--- config.mk ---
export PLATFORM = asap7
export DESIGN_NAME = pc_sequencer_flat
export DESIGN_NICKNAME = d
export VERILOG_FILES = /design/src/rtl/pc_sequencer_if.sv /design/src/rtl/pc_sequencer.sv /design/src/flat_wrapper.sv
export SDC_FILE = /design/constraint.sdc
export NUM_CORES = 1
export LEC_CHECK = 0
export ABC_AREA = 1
export BUFFER_PORTS_ARGS = -buffer_cell BUFx4_ASAP7_75t_R
export CELL_PAD_IN_SITES_DETAIL_PLACEMENT = 0
export CELL_PAD_IN_SITES_GLOBAL_PLACEMENT = 1
export CORE_AREA = 1 1 12.3 18.1
export CORNER = WC
export DETAILED_ROUTE_END_ITERATION = 6
export DIE_AREA = 0 0 13.3 19.1
export PLACE_DENSITY = 0.92
export REMOVE_ABC_BUFFERS = 1
export SETUP_SLACK_MARGIN = 15.0
export SLEW_MARGIN = 10
export SYNTH_ARGS = -nofsm -noshare
export SYNTH_HDL_FRONTEND = slang
export SYNTH_SLANG_ARGS = --single-unit
--- constraint.sdc ---
# times in ps, capacitances in fF
create_clock -name clk -period 720 [get_ports clk]
set_input_delay 144 -clock clk [delete_from_list [all_inputs] [get_ports clk]]
set_output_delay 144 -clock clk [all_outputs]
set_load 2 [all_outputs]
--- src/rtl/pc_sequencer_if.sv ---
// pc_sequencer_if: the bus between the front-end controller and the PC sequencer.
//   master: the controller. It drives the hold, branch, call and return requests
//           and the targets, and it reads back the PC and the status flags.
//   slave : the sequencer. It reads the requests and drives the PC and the flags.
//   Signals:
//     hlt, branch, cond[2:0], Z, N, V, addr_src  request and condition inputs
//     in_addr_imm, in_addr_reg                   relative offset and absolute target
//     call, ret                                  return-address stack control
//     out_addr, pcs_out                          current PC and PC+STEP
//     halted, ras_empty, ras_full,
//     ras_overflow, ras_underflow, misalign      status flags
interface pc_sequencer_if #(
  parameter int unsigned PC_W = 16
);
  logic            hlt;
  logic            branch;
  logic [2:0]      cond;
  logic            Z;
  logic            N;
  logic            V;
  logic            addr_src;
  logic [PC_W-1:0] in_addr_imm;
  logic [PC_W-1:0] in_addr_reg;
  logic            call;
  logic            ret;
  logic [PC_W-1:0] out_addr;
  logic [PC_W-1:0] pcs_out;
  logic            halted;
  logic            ras_empty;
  logic            ras_full;
  logic            ras_overflow;
  logic            ras_underflow;
  logic            misalign;

  modport master (
    output hlt, branch, cond, Z, N, V, addr_src, in_addr_imm, in_addr_reg, call, ret,
    input  out_addr, pcs_out, halted, ras_empty, ras_full, ras_overflow, ras_underflow,
           misalign
  );

  modport slave (
    input  hlt, branch, cond, Z, N, V, addr_src, in_addr_imm, in_addr_reg, call, ret,
    output out_addr, pcs_out, halted, ras_empty, ras_full, ras_overflow, ras_underflow,
           misalign
  );
endinterface

--- src/rtl/pc_sequencer.sv ---
// pc_sequencer: program-counter sequencer with a return-address stack (RAS).
//   clk : system clock
//   rst : synchronous active-high reset
//   bus : pc_sequencer_if.slave. It carries the requests (hlt, branch, cond, flags,
//         targets, call, ret) and the results (out_addr, pcs_out and the status flags).
// Next-PC priority: rst > hlt > ret > taken branch > increment by STEP.
// All outputs are registered except pcs_out, which is out_addr + STEP.
// Optional macro ALIGN_CHECK_EN: a misaligned redirect target loads TRAP_PC and
// pulses misalign. When the macro is undefined, the low target bits are cleared.
module pc_sequencer #(
  parameter int unsigned     PC_W      = 16,
  parameter logic [PC_W-1:0] RESET_PC  = '0,
  parameter int unsigned     STEP      = 2,
  parameter int unsigned     RAS_DEPTH = 4,
  parameter logic [PC_W-1:0] TRAP_PC   = PC_W'(16'hFFF0)
) (
  input logic            clk,
  input logic            rst,
  pc_sequencer_if.slave  bus
);
  localparam int unsigned     PTR_W    = $clog2(RAS_DEPTH);
  localparam int unsigned     CNT_W    = $clog2(RAS_DEPTH + 1);
  localparam logic [PC_W-1:0] LOW_MASK = PC_W'(STEP - 1);
  localparam logic [PTR_W-1:0] PTR_MAX = PTR_W'(RAS_DEPTH - 1);
  localparam logic [CNT_W-1:0] CNT_MAX = CNT_W'(RAS_DEPTH);

  logic [PC_W-1:0]  pc_q, pc_d, pcs, br_tgt, raw_tgt, tgt;
  logic [PC_W-1:0]  ras_mem [RAS_DEPTH];
  logic [PTR_W-1:0] top_q, push_ptr, pop_ptr;
  logic [CNT_W-1:0] cnt_q;
  logic             halted_q, ovf_q, unf_q, mis_q;
  logic             cond_ok, taken, ras_empty, ras_full;
  logic             redirect, push, pop, unf_set, bad_align;

  assign pcs       = pc_q + PC_W'(STEP);
  assign ras_empty = (cnt_q == '0);
  assign ras_full  = (cnt_q == CNT_MAX);

  always_comb begin
    cond_ok = 1'b0;
    case (bus.cond)
      3'b000: cond_ok = !bus.Z;
      3'b001: cond_ok = bus.Z;
      3'b010: cond_ok = !bus.Z && !bus.N;
      3'b011: cond_ok = bus.N;
      3'b100: cond_ok = bus.Z || !bus.N;
      3'b101: cond_ok = bus.Z || bus.N;
      3'b110: cond_ok = bus.V;
      default: cond_ok = 1'b1;
    endcase
  end

  assign taken  = bus.branch && cond_ok;
  assign br_tgt = bus.addr_src ? (pcs + bus.in_addr_imm) : bus.in_addr_reg;

  // The top pointer addresses the newest entry. A push that arrives while the
  // stack is full lands on the oldest slot, because the buffer is circular.
  assign push_ptr = (top_q == PTR_MAX) ? '0 : top_q + PTR_W'(1);
  assign pop_ptr  = (top_q == '0) ? PTR_MAX : top_q - PTR_W'(1);

  always_comb begin
    redirect = 1'b0;
    raw_tgt  = br_tgt;
    push     = 1'b0;
    pop      = 1'b0;
    unf_set  = 1'b0;
    if (!bus.hlt) begin
      if (bus.ret) begin
        // ret takes precedence over any branch or call in the same cycle.
        // A ret on an empty stack falls through to the increment.
        if (!ras_empty) begin
          redirect = 1'b1;
          raw_tgt  = ras_mem[top_q];
          pop      = 1'b1;
        end else begin
          unf_set  = 1'b1;
        end
      end else if (taken) begin
        redirect = 1'b1;
        push     = bus.call;
      end
    end
  end

`ifdef ALIGN_CHECK_EN
  assign bad_align = redirect && ((raw_tgt & LOW_MASK) != '0);
  assign tgt       = bad_align ? TRAP_PC : raw_tgt;
`else
  logic unused_trap;
  assign unused_trap = ^TRAP_PC;
  assign bad_align   = 1'b0;
  assign tgt         = raw_tgt & ~LOW_MASK;
`endif

  assign pc_d = bus.hlt ? pc_q : (redirect ? tgt : pcs);

  always_ff @(posedge clk) begin
    if (rst) begin
      pc_q     <= RESET_PC;
      top_q    <= '0;
      cnt_q    <= '0;
      halted_q <= 1'b0;
      ovf_q    <= 1'b0;
      unf_q    <= 1'b0;
      mis_q    <= 1'b0;
    end else begin
      pc_q     <= pc_d;
      halted_q <= bus.hlt;
      mis_q    <= bad_align;
      if (push) begin
        top_q <= push_ptr;
        if (ras_full) ovf_q <= 1'b1;
        else          cnt_q <= cnt_q + CNT_W'(1);
      end else if (pop) begin
        top_q <= pop_ptr;
        cnt_q <= cnt_q - CNT_W'(1);
      end
      if (unf_set) unf_q <= 1'b1;
    end
  end

  // The storage itself needs no reset. Clearing the count on reset discards the contents.
  always_ff @(posedge clk) begin
    if (!rst && push) ras_mem[push_ptr] <= pcs;
  end

  assign bus.out_addr      = pc_q;
  assign bus.pcs_out       = pcs;
  assign bus.halted        = halted_q;
  assign bus.ras_empty     = ras_empty;
  assign bus.ras_full      = ras_full;
  assign bus.ras_overflow  = ovf_q;
  assign bus.ras_underflow = unf_q;
  assign bus.misalign      = mis_q;
endmodule

--- src/flat_wrapper.sv ---
// flat-port wrapper written by rule: the top's interface ports become plain ports
module pc_sequencer_flat 
#(
  parameter int unsigned     PC_W      = 16,
  parameter logic [PC_W-1:0] RESET_PC  = '0,
  parameter int unsigned     STEP      = 2,
  parameter int unsigned     RAS_DEPTH = 4,
  parameter logic [PC_W-1:0] TRAP_PC   = PC_W'(16'hFFF0)
)
  (clk, rst, bus_hlt, bus_branch, bus_cond, bus_Z, bus_N, bus_V, bus_addr_src, bus_in_addr_imm, bus_in_addr_reg, bus_call, bus_ret, bus_out_addr, bus_pcs_out, bus_halted, bus_ras_empty, bus_ras_full, bus_ras_overflow, bus_ras_underflow, bus_misalign);
  pc_sequencer_if #(.PC_W(PC_W)) bus_i ();
  input logic clk;
  input logic rst;
  input wire logic [$bits(bus_i.hlt)-1:0] bus_hlt;
  input wire logic [$bits(bus_i.branch)-1:0] bus_branch;
  input wire logic [$bits(bus_i.cond)-1:0] bus_cond;
  input wire logic [$bits(bus_i.Z)-1:0] bus_Z;
  input wire logic [$bits(bus_i.N)-1:0] bus_N;
  input wire logic [$bits(bus_i.V)-1:0] bus_V;
  input wire logic [$bits(bus_i.addr_src)-1:0] bus_addr_src;
  input wire logic [$bits(bus_i.in_addr_imm)-1:0] bus_in_addr_imm;
  input wire logic [$bits(bus_i.in_addr_reg)-1:0] bus_in_addr_reg;
  input wire logic [$bits(bus_i.call)-1:0] bus_call;
  input wire logic [$bits(bus_i.ret)-1:0] bus_ret;
  output wire logic [$bits(bus_i.out_addr)-1:0] bus_out_addr;
  output wire logic [$bits(bus_i.pcs_out)-1:0] bus_pcs_out;
  output wire logic [$bits(bus_i.halted)-1:0] bus_halted;
  output wire logic [$bits(bus_i.ras_empty)-1:0] bus_ras_empty;
  output wire logic [$bits(bus_i.ras_full)-1:0] bus_ras_full;
  output wire logic [$bits(bus_i.ras_overflow)-1:0] bus_ras_overflow;
  output wire logic [$bits(bus_i.ras_underflow)-1:0] bus_ras_underflow;
  output wire logic [$bits(bus_i.misalign)-1:0] bus_misalign;
  assign bus_i.hlt = bus_hlt;
  assign bus_i.branch = bus_branch;
  assign bus_i.cond = bus_cond;
  assign bus_i.Z = bus_Z;
  assign bus_i.N = bus_N;
  assign bus_i.V = bus_V;
  assign bus_i.addr_src = bus_addr_src;
  assign bus_i.in_addr_imm = bus_in_addr_imm;
  assign bus_i.in_addr_reg = bus_in_addr_reg;
  assign bus_i.call = bus_call;
  assign bus_i.ret = bus_ret;
  assign bus_out_addr = bus_i.out_addr;
  assign bus_pcs_out = bus_i.pcs_out;
  assign bus_halted = bus_i.halted;
  assign bus_ras_empty = bus_i.ras_empty;
  assign bus_ras_full = bus_i.ras_full;
  assign bus_ras_overflow = bus_i.ras_overflow;
  assign bus_ras_underflow = bus_i.ras_underflow;
  assign bus_misalign = bus_i.misalign;
  pc_sequencer #(.PC_W(PC_W), .RESET_PC(RESET_PC), .STEP(STEP), .RAS_DEPTH(RAS_DEPTH), .TRAP_PC(TRAP_PC)) u_core (.clk(clk), .rst(rst), .bus(bus_i));
endmodule
==> impl_metrics.env <==
export IMPL_ant_nets=0
export IMPL_dp_final_hpwl_um=1420
export IMPL_die_h_um=19.1
export IMPL_p_comb_share_pct=33.6
export IMPL_path_class="register to output port"
export IMPL_wl_um=1810
export IMPL_synth_comb_area_leader="compound AO/OA/AOI/OAI gates"
export IMPL_syn_inst=749
export IMPL_synth_xor_area_share_pct=2.62
export IMPL_ys_seq_elements=85
export IMPL_cts_root_buf="BUFx4"
export IMPL_coreArea_um2=191
export IMPL_diodes=0
export IMPL_grt_overflow_total=0
export IMPL_switching_share_pct=33.4
export IMPL_finalSetupViolCount=0
export IMPL_synth_most_common_cell="AO21x1"
export IMPL_r2r_cells=15
export IMPL_cts_sinks=85
export IMPL_yosys_area_share_simple_pct=26.0
export IMPL_cap_viol_max_count=0
export IMPL_nets=871
export IMPL_synth_area_top_cells="DFFHQNx1 (29%), AO21x1 (13%), NOR2x1 (10%)"
export IMPL_synthDistinctLibCells=36
export IMPL_dr_pass1_iters=3
export IMPL_p_int_mw=0.212
export IMPL_via_per_inst=6.62
export IMPL_grt_pass1_vias=5983
export IMPL_syn_area_per_cell_um2=0.115
export IMPL_min_period_ps=688
export IMPL_hold_depth=2
export IMPL_worst_pin_slew_ps=229
export IMPL_rsz0062_at_grt="true"
export IMPL_yosys_most_used_dff="DFFHQNx1"
export IMPL_timing_final_ws_setup_ps=32.4
export IMPL_clkPwrFrac_pct=21.7
export IMPL_synth_top_area_share_pct=28.7
export IMPL_required_ps=576
export IMPL_fmaxAchievable_ghz=1.45
export IMPL_outcome="completed"
export IMPL_cts_tree="built"
export IMPL_arrival_ps=544
export IMPL_p_sw_mw=0.107
export IMPL_row_count=63
export IMPL_syn2layout_area_growth_pct=15.2
export IMPL_routed_via_count=6321
export IMPL_start_util_pct=45.2
export IMPL_numCtsBuffers=9
export IMPL_synth_warnings=1
export IMPL_total_power_mw=0.320
export IMPL_die_x_um=13.3
export IMPL_critPathCaptureType="output port"
export IMPL_fin_setup_tns_ps=0
export IMPL_synthArstFlopShare_pct=0
export IMPL_htreeDepth=3
export IMPL_fin_skew_ps=7.57
export IMPL_cts_path_max_buffers=2
export IMPL_hold_viol_final=0
export IMPL_grt_max_degree=31
export IMPL_p_seq_share_pct=44.7
export IMPL_drc=0
export IMPL_synthAdderAreaFrac_pct=0.625
export IMPL_wire_per_inst_um=1.89
export IMPL_seq_area_frac_synth_pct=28.7
export IMPL_cts_hold_buf=0
export IMPL_grt_usage_pct=8.82
export IMPL_fin_cells=955
export IMPL_startpoint_type="register"
export IMPL_first_iter_violations=79
export IMPL_slew_violations=0
export IMPL_final_layout_size_suffix_gt1_share_pct=27.6
export IMPL_cp_max_fo=7
export IMPL_grt_pass1_wl_um=2870
export IMPL_synth_largest_area_cell="DFFHQNx1"
export IMPL_io_pins=83
export IMPL_synth_area_um2=86.3
export IMPL_finalCritPeriodShare_pct=95.5
export IMPL_synth_compound_area_share_pct=33.6
export IMPL_max_vdd_ir_drop_v=0.00143
export IMPL_placed_cells=931
export IMPL_clk_latency_ps=97
export IMPL_p_per_area_nw_per_um2=3220
export IMPL_min_path_type="input port to register"
export IMPL_p_leak_nw=1200
export IMPL_n_fill_cell=1036
export IMPL_slew_headroom_pct=28.3
export IMPL_pre_cts_ws_ps=42.4
export IMPL_die_area_um2=254
export IMPL_io_buffers=77
export IMPL_place_congestion=0.551
export IMPL_clk_pin_slew_ps=43
export IMPL_ys_top_cells_by_count="AO21x1 (130), NOR2x1 (103), INVx1 (86)"
## worst max-delay path, stage by stage (launching register included)
cell	delay, ps
DFFHQNx1	100
NOR2x2	44
NAND2x2	41
BUFx2	60
NOR2x1	50
NAND3x1	41
NAND2x1	46
BUFx4	60
## metal layers
| metal | routed length (µm) | GRT usage (%) | vias to the layer above |
|---|---|---|---|
| M7 | 0 | 0 | - |
| M6 | 0 | 0 | 0 |
| M5 | 41 | 2.33 | 0 |
| M4 | 135 | 2.61 | 39 |
| M3 | 966 | 19.7 | 247 |
| M2 | 664 | 17.9 | 3425 |
| M1 | - | - | 2610 |
## power groups by stage
stage               sequential [mW]  combinational, mW  clock (mW)
floorplan                     0.148             0.0809           0
finish                        0.143              0.107      0.0694
global placement              0.148              0.105           0
CTS                           0.143              0.107      0.0696
detailed placement            0.148              0.106           0
global route                  0.144              0.113      0.0728
## registers in the layout, indices dropped and copies added (netlist names), named ones only
name and cells:
u_core.bus.out_addr 15, u_core.bus.ras_overflow 1, u_core.bus.halted 1, u_core.bus.ras_underflow 1, u_core.top_q 2, u_core.cnt_q 3
u_core.ras_mem 60
## path summary, 6_finish.rpt
| path | from | endpoint | slack [ps] |
|---|---|---|---|
| worst min register to register | u_core.bus.ras_overflow | u_core.bus.ras_overflow | 101 |
| worst max-delay path | u_core.bus.out_addr[1] | bus_pcs_out[13] | 32 |
| worst min-delay path | rst | u_core.bus.out_addr[4] | 79 |
| worst max register to register | u_core.bus.out_addr[1] | u_core.bus.out_addr[14] | 51 |
## placed cells by master, fill, tap and decap left out, types with 3 or more instances in the layout
master,Yosys,layout
BUFx4,0,86
DFFHQNx1,85,85
INVx2,2,3
AOI21x1,52,52
OA211x2,11,11
OA21x2,42,42
NAND2x1,54,51
CKINVDCx5p33,0,3
OAI21x1,43,43
BUFx3,3,3
XOR2x2,11,11
NOR3x1,6,5
NOR2x1,103,101
NAND2x2,3,6
INVx1,86,85
OR3x1,5,5
BUFx2,35,21
AND2x2,21,21
NOR2x2,8,10
AND3x1,15,15
TIELOx1,1,3
NAND3x1,14,14
AO21x1,130,130
## area by class of cell
class                      instances  area (µm²)  area share (%)
multi-input combinational        534        54.7            55.1
sequential                        85        24.8            24.9
timing repair buffer             102        9.77            9.83
inverter                          89        3.97            3.99
tap                              126        3.67            3.70
clock inverter                     6        1.24            1.25
clock buffer                      10        1.12            1.13
tie                                3       0.131           0.132
## cell families (layout without fill, tap and decap cells)
logic type | count (synthesis) | after routing
other | 1 | 3
XOR/XNOR | 14 | 14
adder cells (fa/ha/maj) | 3 | 3
buffers and inverters | 129 | 207
flip-flops | 85 | 85
AND/OR/NAND/NOR | 232 | 232
AO/OA/AOI/OAI | 285 | 285
## repair_timing
item,in CTS,in global routing
pin swaps,1,1
setup endpoints to repair,2,4
setup buffers,6,2
resized for setup,4,3
## through the flow
stage	utilization [%]	instance area (µm²)	hold slack, ps
2_1_floorplan	-	83.2	96.4
4_1_cts	51.9	99.1	75.2
3_5_place_dp	50.3	96.0	101
3_3_place_gp	50.3	96.0	99.9
6_report	52.0	99.4	79.1
5_1_grt	52.0	99.4	73.0
No activity file was read; power rests on OpenSTA's default activity.
